**src/rtl/led_status_defs.vh**
```
// Pulse FSM state encodings shared by the LED status front end.
`ifndef LED_STATUS_DEFS_VH
`define LED_STATUS_DEFS_VH
`define ST_IDLE 2'd0
`define ST_HIGH 2'd1
`define ST_GAP  2'd2
`endif

```
**src/rtl/led_status_frontend_pkg.sv**
```systemverilog
// Shared types for the LED status front end: pulse FSM states, channel count, edge helper.
`include "led_status_defs.vh"

package led_status_frontend_pkg;

    localparam int NUM_CH = 2;

    typedef enum logic [1:0] {
        S_IDLE = `ST_IDLE,
        S_HIGH = `ST_HIGH,
        S_GAP  = `ST_GAP
    } pulse_state_t;

    // UART lines idle high, so activity starts with a 1 -> 0 transition.
    function automatic logic is_fall(input logic prev, input logic cur);
        return prev & ~cur;
    endfunction

endpackage

```
**src/rtl/deb_filter.sv**
```systemverilog
// Synchronizer plus level debouncer: output follows the input only after it has been stable long enough.
module deb_filter
    import led_status_frontend_pkg::*;
#(
    parameter int SYNC_STAGES = 2,
    parameter int DEB_CYCLES  = 50000
) (
    input  logic clk,
    input  logic rst_n,
    input  logic din,
    output logic dout
);

    localparam int CW = (DEB_CYCLES > 2) ? $clog2(DEB_CYCLES) : 1;
    localparam logic [CW-1:0] CNT_LAST = CW'(DEB_CYCLES - 1);

    logic [SYNC_STAGES-1:0] sync_q;
    logic [CW-1:0]          cnt;
    logic                   din_s;

    assign din_s = sync_q[SYNC_STAGES-1];

    always_ff @(posedge clk or negedge rst_n) begin
        if (!rst_n) begin
            sync_q <= '0;
            cnt    <= '0;
            dout   <= 1'b0;
        end else begin
            sync_q <= {sync_q[SYNC_STAGES-2:0], din};
            // Any sample agreeing with the current level restarts the stability window.
            if (din_s == dout) begin
                cnt <= '0;
            end else if (cnt == CNT_LAST) begin
                dout <= ~dout;
                cnt  <= '0;
            end else begin
                cnt <= cnt + 1'b1;
            end
        end
    end

endmodule

```
**src/rtl/led_status_frontend.sv**
```systemverilog
// Conditions raw UART activity, power-good and fault inputs into clean LED driver signals.
module led_status_frontend
    import led_status_frontend_pkg::*;
#(
    parameter int SYNC_STAGES = 2,
    parameter int DEB_CYCLES  = 50000,
    parameter int PULSE_LEN   = 8,
    parameter int PEND_W      = 4
) (
    input  logic       clk,
    input  logic       rst_n,
    input  logic       rx1_in,
    input  logic       rx2_in,
    input  logic       pwr_good_in,
    input  logic       fault_in,
    input  logic       alarm_clr,
    output logic       RX1_led,
    output logic       RX2_led,
    output logic       led_POWER,
    output logic       led_Avariya,
    output logic [1:0] pend_ovf
);

    localparam int CNT_W = $clog2(PULSE_LEN + 1);
    localparam logic [CNT_W-1:0]  HIGH_LAST = CNT_W'(PULSE_LEN - 1);
    // The gap holds one extra decision cycle, so low time is never shorter than the pulse.
    localparam logic [CNT_W-1:0]  GAP_LAST  = CNT_W'(PULSE_LEN);
    localparam logic [PEND_W-1:0] PEND_MAX  = '1;

    logic [NUM_CH-1:0] rx_raw;
    logic [NUM_CH-1:0] ch_led;
    logic [NUM_CH-1:0] ch_ovf;
    logic              pwr_deb;
    logic              fault_deb;
    logic              alarm_q;

    assign rx_raw = {rx2_in, rx1_in};

    for (genvar g = 0; g < NUM_CH; g++) begin : g_ch
        logic [SYNC_STAGES-1:0] sync_q;
        logic                   prev_q;
        logic                   edge_det;
        logic                   pend_full;
        pulse_state_t           state;
        logic [CNT_W-1:0]       cnt;
        logic [PEND_W-1:0]      pend;
        logic                   led_q;
        logic                   ovf_q;

        always_ff @(posedge clk or negedge rst_n) begin
            if (!rst_n) begin
                sync_q <= '1;
                prev_q <= 1'b1;
            end else begin
                sync_q <= {sync_q[SYNC_STAGES-2:0], rx_raw[g]};
                prev_q <= sync_q[SYNC_STAGES-1];
            end
        end

        assign edge_det  = is_fall(prev_q, sync_q[SYNC_STAGES-1]);
        assign pend_full = (pend == PEND_MAX);

        always_ff @(posedge clk or negedge rst_n) begin
            if (!rst_n) begin
                state <= S_IDLE;
                cnt   <= '0;
                pend  <= '0;
                led_q <= 1'b0;
                ovf_q <= 1'b0;
            end else begin
                led_q <= (state == S_HIGH);
                case (state)
                    S_IDLE: begin
                        if (edge_det) begin
                            state <= S_HIGH;
                            cnt   <= '0;
                        end
                    end
                    S_HIGH: begin
                        if (cnt == HIGH_LAST) begin
                            state <= S_GAP;
                            cnt   <= '0;
                        end else begin
                            cnt <= cnt + 1'b1;
                        end
                        if (edge_det) begin
                            if (pend_full) ovf_q <= 1'b1;
                            else           pend  <= pend + 1'b1;
                        end
                    end
                    S_GAP: begin
                        if (cnt == GAP_LAST) begin
                            cnt <= '0;
                            // A coincident edge replaces the pending one being consumed.
                            if (pend != '0) begin
                                state <= S_HIGH;
                                if (!edge_det) pend <= pend - 1'b1;
                            end else if (edge_det) begin
                                state <= S_HIGH;
                            end else begin
                                state <= S_IDLE;
                            end
                        end else begin
                            cnt <= cnt + 1'b1;
                            if (edge_det) begin
                                if (pend_full) ovf_q <= 1'b1;
                                else           pend  <= pend + 1'b1;
                            end
                        end
                    end
                    default: begin
                        state <= S_IDLE;
                        cnt   <= '0;
                    end
                endcase
            end
        end

        assign ch_led[g] = led_q;
        assign ch_ovf[g] = ovf_q;
    end

    deb_filter #(.SYNC_STAGES(SYNC_STAGES), .DEB_CYCLES(DEB_CYCLES)) u_pwr_deb (
        .clk  (clk),
        .rst_n(rst_n),
        .din  (pwr_good_in),
        .dout (pwr_deb)
    );

    deb_filter #(.SYNC_STAGES(SYNC_STAGES), .DEB_CYCLES(DEB_CYCLES)) u_fault_deb (
        .clk  (clk),
        .rst_n(rst_n),
        .din  (fault_in),
        .dout (fault_deb)
    );

    // Set has priority; a clear request during an active fault is simply dropped.
    always_ff @(posedge clk or negedge rst_n) begin
        if (!rst_n) begin
            alarm_q <= 1'b0;
        end else if (fault_deb) begin
            alarm_q <= 1'b1;
        end else if (alarm_clr) begin
            alarm_q <= 1'b0;
        end
    end

    assign RX1_led     = ch_led[0];
    assign RX2_led     = ch_led[1];
    assign led_POWER   = pwr_deb;
    assign led_Avariya = alarm_q;
    assign pend_ovf    = ch_ovf;

endmodule
```
**config.mk**
```make
export PLATFORM = ihp-sg13g2
export DESIGN_NAME = led_status_frontend
export DESIGN_NICKNAME = d
export VERILOG_FILES = /design/src/rtl/led_status_frontend_pkg.sv /design/src/rtl/deb_filter.sv /design/src/rtl/led_status_frontend.sv
export VERILOG_INCLUDE_DIRS = /design/src /design/src/rtl
export SDC_FILE = /design/constraint.sdc
export NUM_CORES = 1
export LEC_CHECK = 0
export CORE_MARGIN = 20
export CORE_UTILIZATION = 67
export CTS_BUF_LIST = sg13g2_buf_16
export CTS_CLUSTER_DIAMETER = 150
export CTS_CLUSTER_SIZE = 5
export DETAILED_ROUTE_END_ITERATION = 10
export DONT_BUFFER_PORTS = 1
export HOLD_SLACK_MARGIN = 0.06
export PLACE_DENSITY = 0.87
export SYNTH_ARGS = -nofsm -noshare
export SYNTH_HDL_FRONTEND = slang
export SYNTH_HIERARCHICAL = 1
export SYNTH_SLANG_ARGS = --single-unit
```
**constraint.sdc**
```tcl
create_clock -name clk -period 1.7 [get_ports clk]
set_input_delay 0.34 -clock clk [delete_from_list [all_inputs] [get_ports clk]]
set_output_delay 0.34 -clock clk [all_outputs]
set_load 0.02 [all_outputs]
```
-- Yosys cells after proc, flatten, opt, wreduce, memory -nomap -nowiden
Index checks and enable logic that the tools add are counted.
- bits in registers: 69
- input port bits: 7
- logic and storage cells: 124
- add/sub/neg operators: 8
- equality and inequality tests: 26
- muxes and demuxes: 46
- bitwise gates (word level): 8
- reductions and logical operators: 15
- operator list (operator ; count):
    16-bit 2-to-1 mux ; 4
    4-bit 2-to-1 mux ; 16
    16-bit by 1-bit adder with 16-bit output (second input constant) ; 2
    16-bit == test (second input constant) ; 2
    4-bit case mux with 3 select lines ; 2
    4-bit by 1-bit adder with 4-bit output (second input constant) ; 4
    4-bit == test (second input constant) ; 4
    4-bit case mux with 2 select lines ; 2
    1-bit 2-to-1 mux ; 12
    2-bit 2-to-1 mux ; 6
    2-bit != test (second input constant) ; 6
    3-bit != test (second input constant) ; 4
    2-bit case mux with 3 select lines ; 2
    3-bit AND reduction ; 4
    4-bit by 3-bit == test with 1-bit output (second input constant) ; 2
    2-bit AND reduction ; 4
    4-bit nonzero test ; 2
    4-bit by 1-bit subtractor with 4-bit output (second input constant) ; 2
    1-bit inverter ; 6
    2-bit nonzero test ; 3
    2-bit by 1-bit == test with 1-bit output (second input constant) ; 2
    2-bit == test (second input constant) ; 2
    2-bit zero test ; 2
    2-bit by 1-bit != test with 1-bit output (second input constant) ; 2
    other kinds (3) ; 6

-- Depth between registers and ports, before layout
Gate-level depths: netlist of the first run.
- depth after elaboration: 6
- depth in mapped cells: 6
- gate-level depth less buffers: 5

-- Hierarchy
Netlist of the first run, hierarchy kept.
- by module, submodules not included (module ; times used ; cells an instance ; area an instance (sq um)):
    deb_filter ; 2 ; 88 ; 1614.8
    led_status_frontend ; 1 ; 187 ; 3114.9

-- Least setup slack after synthesis of the first run
Ideal clock, no wire load.
- path type: register to register
- from: register u_fault_deb.cnt[0]
- to: register u_fault_deb.cnt[14]
- library setup time: 128 ps
- arrival: 873 ps
- setup slack: 699 ps
- cell stages (with the launch flop): 5
- path through: dfrbpq_1 nand4_1 or4_1 o21ai_1 nor2_1
- cells in the longest elaborated chain, start to end: 3
- ends and longest elaborated chain (element ; RTL line ; text):
    start: declaration ; deb_filter.sv:18 ; logic [CW-1:0] cnt;
    start signal: assignment ; deb_filter.sv:37 ; cnt <= cnt + 1'b1;
    16-bit by 1-bit adder with 16-bit output / 16-bit == test (equally long branches) ; deb_filter.sv:37, deb_filter.sv:33 ;
    16-bit 2-to-1 mux * ; deb_filter.sv:33 ; end else if (cnt == CNT_LAST) begin
    16-bit 2-to-1 mux * ; deb_filter.sv:31 ; if (din_s == dout) begin
Every way passes the cells marked *; elsewhere a longest branch is shown, timed or not.
A chain may end at the register's enable or synchronous reset.

-- Worst setup path after layout of the first run
- from: register u_pwr_deb.cnt[0]
- to: register u_pwr_deb.cnt[9]
- cells in the longest elaborated chain, start to end: 3
- ends and longest elaborated chain (element ; RTL line):
    start: declaration ; deb_filter.sv:18
    start signal: assignment ; deb_filter.sv:37
    16-bit by 1-bit adder with 16-bit output / 16-bit == test (equally long branches) ; deb_filter.sv:37, deb_filter.sv:33
    16-bit 2-to-1 mux * ; deb_filter.sv:33
    16-bit 2-to-1 mux * ; deb_filter.sv:31
Marks and branches as above.

==> results of run 1 <==
==> logic make-up after synthesis <==
kind of cell	share of synthesized area, %
and+or+nand+nor	23.1
buffers and inverters	4.38
AOI/OAI and AO/OA	8.86
muxes	1.43
xor gates and xnor gates	8.92
DFF	53.3
==> final cells by class <==
class                           count  area [um^2]  area share (%)
Clock buffer                       17          771            10.8
Multi-Input combinational cell    257         2690            37.8
Inverter                           27          147            2.07
Timing Repair Buffer                9         65.3           0.919
Clock inverter                     11         59.9           0.842
Sequential cell                    69         3380            47.5
==> power by group through the flow <==
stage | registers (mW) | logic, mW | clock network (mW)
after floorplan | 2.68 | 0.599 | 0
after global placement | 2.73 | 0.583 | 0
after detailed placement | 2.74 | 0.605 | 0
after CTS | 2.74 | 0.637 | 2.04
after global routing | 2.76 | 0.711 | 2.11
final | 2.74 | 0.639 | 2.01
==> per-stage QoR <==
stage          worst slack (ps)  total power, mW  hold WS, ps  instances  util [%]
6_report                    481             5.39          163        390      77.6
5_1_grt                     415             5.58          141        390      77.6
4_1_cts                     504             5.41          149        390      77.6
3_5_place_dp                501             3.35          184        362      68.5
3_3_place_gp                565             3.32          184        362      68.5
2_1_floorplan               699             3.28          184        363         -
==> worst register-to-register path, delay by kind of cell, from the launching register on <==
family | cells | stage delay (ps)
flops | 1 | 220
buf+inv | 1 | 150
simple gates | 3 | 450
compound gates | 1 | 280
==> per-layer routing <==
| layer | share of wire [%] | up-vias | wire (um) | GRT usage, % |
|---|---|---|---|---|
| Metal1 | - | 1345 | - | - |
| Metal2 | 57 | 1141 | 5070 | 18.0 |
| Metal3 | 39 | 66 | 3500 | 9.71 |
| Metal4 | 3.4 | 0 | 304 | 0 |
| Metal5 | 0 | - | 0 | 0 |
==> cell usage after synthesis, types with 4 or more instances <==
cell and instances:
xnor2_1 31, inv_1 27, nor3_1 14, o21ai_1 22, buf_1 4, nor2_1 51, nand2b_1 9, a21o_1 11
dfrbpq_1 69, nor2b_1 4, xor2_1 8, a21oi_1 11, or2_1 9, mux2_1 5, or4_1 6, a22oi_1 10
nand3_1 9, nor4_1 10, nand2_1 17, nand4_1 13
==> final timing paths <==
path / slack [ps] / to / from
setup / recovery: 480 / u_pwr_deb/cnt[9] / u_pwr_deb/cnt[0]
hold / removal: 160 / u_pwr_deb/sync_q[0] / pwr_good_in
setup reg to reg: 480 / u_pwr_deb/cnt[9] / u_pwr_deb/cnt[0]
hold reg to reg: 190 / u_fault_deb/sync_q[1] / u_fault_deb/sync_q[0]
max in group asynchronous: 1420 / u_pwr_deb/cnt[14] / rst_n
min in group asynchronous: 240 / u_fault_deb/cnt[2] / rst_n
==> cell usage in the layout, fill, tap and decap left out, drive strengths merged <==
master	netlist	routed
dfrbpq	69	69
nor2	52	52
inv	27	38
xnor2	31	31
buf	10	26
o21ai	22	22
nand2	17	17
nor3	17	17
nand4	13	13
a21oi	12	12
nor4	12	12
nand2b	12	12
a21o	11	11
a22oi	10	10
nand3	9	9
or2	9	9
xor2	8	8
or4	6	6
mux2	5	5
nor2b	4	4
and2	3	3
nand3b	2	2
and4	1	1
or3	1	1
==> sequential cells by signal, indices dropped and copies added (netlist names) <==
register / cells
RX1_led: 1
RX2_led: 1
g_ch.cnt: 8
g_ch.ovf_q: 2
g_ch.pend: 8
g_ch.prev_q: 2
g_ch.state: 4
g_ch.sync_q: 4
led_Avariya: 1
u_fault_deb/cnt: 16
u_fault_deb/dout: 1
u_fault_deb/sync_q: 2
u_pwr_deb/cnt: 16
u_pwr_deb/dout: 1
u_pwr_deb/sync_q: 2
==> out/summary.txt, run 1 <==
Peak VDD IR = 5.95 mV
die height = 137 um
Setup crit end kind = flop
Gate Count Post-Synth = 363
hold_buf cts = 0
HPWL Detailed = 5660 um
pin count of the biggest net entering global routing = 70
Main synth FF type = dfrbpq_1
postcts setup bufs = 0
status = finished with violations
internal power of the cells = 4.27 mW
vias post-DR = 2552
ant diodes = 0
skew final = 3.34 ps
stages on the worst setup path = 5
Setup TNS = 0 ps
CTS tree = done
top cell type's share of synthesized area = 53.3%
Worst Path Buf+Inv = 1
Initial Util = 69.2%
Fin. Hold Viols = 0
root buf cell = buf_16
clock buffer count from CTS = 17
Placement Cell Area = 6280 um^2
Peak Freq = 0.820 GHz
Hold WC Path Type = in -> reg
power per cell area = 758 nW/um^2
routed vias/inst = 6.54
max_slew headroom = 86.7%
Crit Path Class = reg -> reg
register area share after synthesis = 53.3%
routability cong. = 0.482
register bit total from synthesis = 69
Crit path required time = 1780 ps
count of final max-slew check failures = 0
I/O Buffers = 0
Final Cell Area = 7110 um^2
vias in the first global route = 2543
synth warn = 5
max-fanout violation count = 1
Post-Syn Nets = 370
first-pass GRT wire length = 14800 um
Fillers = 340
Yosys top cell by area = dfrbpq_1
Post-route DRC = 0
Max Cap Viol = 0
RSZ-0062 raised after global routing = false
Skew-Pair Late Insertion Delay = 210 ps
Routed WL = 8870 um
violated checks = max-fanout violations
R2R depth = 5
overall routing resource usage = 6.67%
Hold Path Stages = 0
Tmin final = 1220 ps
LEAKAGE = 181 nW
IO Pins = 13
DIE AREA = 18900 um^2
Synth area leaders = dfrbpq_1 53%, xnor2_1 7.1%, nor2_1 5.8%
Net Sw Power = 1.12 mW
final setup violation count = 0
TritonCTS Sinks = 69
DR iter-0 viols = 266
Antenna Violating Nets Remaining = 0
CTS max path bufs = 2
crit path max-delay cell type = o21ai_1
GRT overflow = 0
# Taps = 0
final critical-path share of the clock period = 71.7%
Synth Cell Area = 6340 um^2
share of post-route cells with drive strength above 1 = 7.18%
CTS-repair resized insts = 0
Wirelength per Cell = 22.7 um
combinational share of power = 11.9%
Core Region = 9160 um^2
Sw Ratio = 20.9%
Reg clk slew, reported paths = 20 ps
Largest delay share family, worst path = simple AND/OR/NAND/NOR gates
Clock power frac = 37.4%
antenna violations before repair = 0
Arr. time, crit path = 1290 ps
Die X = 137 um
CP peak stage delay = 280 ps
H-Tree Depth = 4
Seq pwr share = 50.8%
Worst Tran Pin Value = 334 ps
Nets = 388
# rows = 25
first drt pass iteration count = 4
Mapped Avg Cell Area = 17.5 um^2
post-synth cell types = 32
CP Cell Sequence = nand4_1 -> buf_1 -> or4_1 -> o21ai_1 -> nor2_1
worst-path maximum fanout = 6
crit start category = flop
synth-to-layout area growth = 12.1%
No activity file was read; power rests on OpenSTA's default activity.
==> inputs of run 2 (changes only) <==
ABC_AREA = 1   (was default)
CORE_UTILIZATION = 62   (was 67)
PLACE_DENSITY = 0.82   (was 0.87)
clock period = 1.2 ns   (was 1.7 ns; I/O delays follow)
==> run 2 against run 1 <==
- the flow finishes with violations (max-fanout violations, negative setup slack)
- largest power group unchanged
- first-iteration DRC count fell by 47%
- core utilization fell by 0.71 points
- die area rose by 2.4%
- via count fell by 1.7%
- final area rose by 0.56%
- area after synthesis fell by 4.3%
- fmax fell by 3.3%
- highest routed layer unchanged
- flip-flop and latch count did not move
- count of clock-buffer cells in the layout did not move
- combinational power rose by 69%
==> out/summary.txt, run 2 <==
status = finished with violations
violated checks = max-fanout violations, negative setup slack
HPWL Detailed = 5480 um
Setup crit end kind = flop
pin count of the biggest net entering global routing = 70
Hold WC Path Type = in -> reg
Skew-Pair Late Insertion Delay = 220 ps
DIE AREA = 19300 um^2
root buf cell = buf_16
Core Region = 9300 um^2
TritonCTS Sinks = 69
Final Cell Area = 7150 um^2
LEAKAGE = 192 nW
Worst Tran Pin Value = 214 ps
Nets = 435
Post-synth top cells = 73 x nand2_1, 69 x dfrbpq_1, 58 x nor2_1
Setup WS pre-CTS = -2.11 ps
Crit Path Class = reg -> reg
commonest non-fill, non-tap cells in the layout = 73 x nand2_1, 65 x dfrbpq_1, 63 x inv_1, 54 x nor2_1, 26 x nor3_1
skew final = 20.3 ps
Die X = 139 um
Wirelength per Cell = 18.6 um
CTS max path bufs = 2
I/O Buffers = 0
H-Tree Depth = 4
Final WS setup = -61.0 ps
Yosys top cell by area = dfrbpq_1
Post-route DRC = 0
Setup TNS = -102 ps
Reg clk slew, reported paths = 20 ps
Antenna Violating Nets Remaining = 0
max-fanout violation count = 1
Peak VDD IR = 13.1 mV
count of final max-slew check failures = 0
synth warn = 5
ant diodes = 0
Synth Cell Area = 6070 um^2
GRT overflow = 0
routed vias/inst = 5.69
final std cells w/o fill = 441
register bit total from synthesis = 69
Gate Count Post-Synth = 389
crit path max-delay cell type = dfrbpq_2
die height = 139 um
routability cong. = 0.481
Crit path required time = 1290 ps
# rows = 25
# Taps = 0
final critical-path share of the clock period = 105%
share of post-route cells with drive strength above 1 = 15.4%
CP Cell Sequence = nand2_2 -> nor3_2 -> nand4_1 -> nor3_2 -> nand3_1 -> nor3_2 -> nand2_2 -> nand2b_2 -> nor2b_2
total power = 7.79 mW
Post-Syn Nets = 396
Main synth FF type = dfrbpq_1
vias in the first global route = 2407
IO Pins = 13
Mapped Avg Cell Area = 15.6 um^2
commonest non-fill, non-tap cell in the layout = nand2_1
final setup violation count = 4
Hold WS = 85.3 ps
Max Cap Viol = 0
Arr. time, crit path = 1350 ps
RSZ-0062 raised after global routing = true
Fin. Hold Viols = 0
Peak Freq = 0.793 GHz
register area share after synthesis = 55.7%
CTS tree = done
top cell type's share of synthesized area = 55.7%
vias post-DR = 2508
Tmin final = 1260 ps
DR iter-0 viols = 142
antenna violations before repair = 0
post-synth cell types = 28
Routed WL = 8210 um
synth-to-layout area growth = 17.8%
Largest regs = u_fault_deb/cnt: 16 flops, u_pwr_deb/cnt: 16 flops
most used cell, CP = nor3_2
most common cell in the synthesized netlist = nand2_1
placed insts = 398
Placement Cell Area = 6140 um^2
first-pass GRT wire length = 13400 um
power per cell area = 1090 nW/um^2
Initial Util = 65.3%
Synth area leaders = dfrbpq_1 56%, nand2_1 8.7%, nor2_1 6.9%
CP peak stage delay = 190 ps
overall routing resource usage = 6.07%
final design utilization = 76.9%
crit start category = flop
max_slew headroom = 91.5%
worst-path maximum fanout = 4
first drt pass iteration count = 4
clock buffer count from CTS = 17
-- run 2: cell count changes after synthesis, sizes merged, moves of 14 or more --
cell	before	now
nor2	52	66
xnor2	31	4
nand2	17	79
inv	27	57
nor3	17	36
-- run 2: routing by layer --
layer   track usage [%]  wire length [um]  part of all wire [%]  up-vias
Metal1                -                 -                     -     1380
Metal2             15.9              4660                    57     1089
Metal5                0                 0                     0        -
Metal3             9.23              3410                    42       39
Metal4                0               143                   1.7        0
-- run 2: area by class of cell --
cell class	instances	area, um^2
sequential	69	3390
multi-input combinational	261	2380
fill	354	2150
clock buffer	17	771
inverter	57	337
timing repair buffer	22	192
clock inverter	15	81.6
-- run 2: repair_timing --
action | CTS | global route
gates resized for setup | 0 | 15
hold buffers | 2 | 1
pin swaps | 0 | 5
setup buffers | 0 | 8
endpoints found under the hold margin | 2 | 1
setup endpoints to repair | 2 | 9
-- run 2: power by group --
group          internal [mW]  switching (mW)  total [mW]
sequential              3.63           0.200        3.83
clock                   2.08           0.813        2.89
combinational          0.424           0.654        1.08
total                   6.13            1.67        7.79
-- run 2: kinds of logic after synthesis --
| logic type | synth area share (%) |
|---|---|
| xor+xnor | 1.43 |
| mux | 0.598 |
| simple gates | 33.1 |
| flops | 55.7 |
| compound gates | 3.44 |
| buf+inv | 5.71 |
-- run 2: path summary, 6_finish.rpt --
| check | slack, ps | from | endpoint | depth (start not counted) |
|---|---|---|---|---|
| worst max-delay path | -60 | u_fault_deb/cnt[0] | u_fault_deb/cnt[15] | 9 |
| worst min-delay path | 90 | rx1_in | g_ch[0].sync_q[0] | 1 |
| worst max register to register | -60 | u_fault_deb/cnt[0] | u_fault_deb/cnt[15] | 9 |
| worst min register to register | 190 | g_ch[0].sync_q[0] | g_ch[0].sync_q[1] | 0 |
| max in group asynchronous | 1020 | rst_n | g_ch[0].ovf_q | 0 |
| min in group asynchronous | 130 | rst_n | u_fault_deb/cnt[15] | 0 |
-- run 2: worst max-delay path, delay by kind of cell (launching register included) --
family	cells	cell delay, ps
AND/OR/NAND/NOR	9	940
flip-flops	1	190
==> inputs of run 3 (changes only) <==
CELL_PAD_IN_SITES_DETAIL_PLACEMENT = 2   (was default)
CELL_PAD_IN_SITES_GLOBAL_PLACEMENT = 2   (was default)
CORE_UTILIZATION = 41   (was 62)
PLACE_DENSITY = default   (was 0.82)
PLACE_DENSITY_LB_ADDON = 0.1   (was default)
TNS_END_PERCENT = 1   (was default)
==> run 3 against run 2 <==
- the run still ends with max-fanout violations, negative setup slack unresolved
- highest routed layer unchanged
- register-to-register slack barely moved
- first-iteration DRC count fell by 42%
- flip-flop and latch count did not move
==> out/summary.txt, run 3 (same netlist as run 2, synthesis figures left out) <==
status = finished with violations
violated checks = max-fanout violations, negative setup slack
Die X = 162 um
root buf cell = buf_16
top sig layer = Metal4
Fin. Hold Viols = 0
H-Tree Depth = 4
LEAKAGE = 480 nW
Core Region = 14200 um^2
GRT overflow = 0
Metal3 wire length = 4110 um
Reg clk slew, reported paths = 20 ps
Crit path required time = 1290 ps
Worst Hold Launch = rx2_in
final setup violation count = 6
Arr. time, crit path = 1360 ps
clock buffer count from CTS = 17
Initial Util = 42.7%
Max Cap Viol = 0
DIE AREA = 26100 um^2
Setup TNS = -224 ps
routed vias/inst = 5.72
placed insts = 404
Setup crit end kind = flop
Crit Path Class = reg -> reg
Largest regs = u_fault_deb/cnt: 16 flops, u_pwr_deb/cnt: 16 flops
routability cong. = 0.477
Worst Tran Pin Value = 248 ps
Routed WL = 10200 um
commonest non-fill, non-tap cell in the layout = nand2_1
Final WS setup = -73.9 ps
Wirelength per Cell = 23.4 um
routed wl Metal4 = 15 um
I/O Buffers = 0
Peak VDD IR = 18.4 mV
count of final max-slew check failures = 0
postcts setup bufs = 0
overall routing resource usage = 5.72%
final std cells w/o fill = 435
R2R Setup Slk = -70 ps
Peak Freq = 0.785 GHz
CTS tree = done
worst r2r src = u_pwr_deb/cnt[0]
commonest non-fill, non-tap cells in the layout = 72 x nand2_1, 66 x dfrbpq_1, 61 x inv_1, 56 x nor2_1, 29 x nor3_1
final critical-path share of the clock period = 106%
worst r2r dst = u_pwr_deb/cnt[15]
synth-to-layout area growth = 16.6%
skew final = 7.37 ps
first-pass GRT wire length = 17300 um
HPWL Detailed = 7020 um
wl on Metal2 = 6070 um
worst hold endpoint = g_ch[1].sync_q[0]
CTS max path bufs = 2
Post-route DRC = 0
antenna violations before repair = 0
Skew-Pair Late Insertion Delay = 210 ps
Antenna Violating Nets Remaining = 0
crit start category = flop
TritonCTS Sinks = 69
worst-path maximum fanout = 4
R2R depth = 9
max-fanout violation count = 1
Hold Path Stages = 1
Nets = 433
Placement Cell Area = 6180 um^2
RSZ-0062 raised after global routing = true
die height = 162 um
Final Cell Area = 7080 um^2
DR iter-0 viols = 83
Tmin final = 1270 ps
power per cell area = 1110 nW/um^2
first drt pass iteration count = 4
# Taps = 0
ant diodes = 0
pin count of the biggest net entering global routing = 70
Hold WC Path Type = in -> reg
vias in the first global route = 2896
# rows = 31
max_slew headroom = 90.1%
Fillers = 890
vias post-DR = 2489
share of post-route cells with drive strength above 1 = 13.3%
IO Pins = 13
-- run 3: critical path, cell delays in order, from the launching register on --
cell and delay [ps]:
dfrbpq_2 190, nand2_2 60, nor3_2 100, nand4_1 170, nor3_2 130, nand3_1 140
nor3_2 170, nand2_2 90, nand2b_2 30, nor2b_2 90
-- run 3: stage by stage --
step                      hold slack, ps  power [mW]  setup WS [ps]  util (%)
final                               91.6        7.85          -73.9      49.7
after global routing                81.3        8.23           -241      49.7
after CTS                           81.8        7.95           -122      49.7
after detailed placement             186        4.98          -89.6      43.4
after global placement               185        4.91           16.3      43.4
after floorplan                      184        4.69          -81.2         -
-- run 3: report_power, final --
group          switching, mW  internal (mW)
Clock                  0.814           2.07
Combinational          0.713          0.424
Sequential             0.208           3.62
-- run 3: how the worst max path moves through the flow --
stage                                  start             endpoint  slack [ps]  cells past startpoint
after floorplan           u_fault_deb/cnt[0]  u_fault_deb/cnt[15]         -80                      9
after global placement      u_pwr_deb/cnt[2]    u_pwr_deb/cnt[15]          20                      9
after detailed placement    u_pwr_deb/cnt[2]    u_pwr_deb/cnt[15]         -90                      9
after CTS                   u_pwr_deb/cnt[0]    u_pwr_deb/cnt[15]        -120                      9
after global routing        u_pwr_deb/cnt[0]    u_pwr_deb/cnt[14]        -240                      8
final                       u_pwr_deb/cnt[0]    u_pwr_deb/cnt[15]         -70                      9
-- run 3: final cells by class --
class	count	area (um^2)	area share, %
clock buffers	17	771	10.9
multi-input cells	261	2360	33.3
inverters	57	334	4.72
repair buffers	20	172	2.44
flip-flops and latches	69	3390	47.8
clock inverters	11	59.9	0.846
-- run 3: metal layers --
| metal | vias up | track usage (%) |
|---|---|---|
| Metal5 | - | 0 |
| Metal4 | 0 | 0 |
| Metal3 | 4 | 8.51 |
| Metal2 | 1107 | 15.2 |
| Metal1 | 1378 | - |
-- run 3: what timing repair did --
| item | 4_1_cts | 5_1_grt |
|---|---|---|
| endpoints found under the setup margin | 7 | 10 |
| hold endpoints to repair | 3 | 0 |
| pin swaps | 0 | 0 |
| resized for setup | 4 | 3 |
| hold buffers | 3 | 0 |
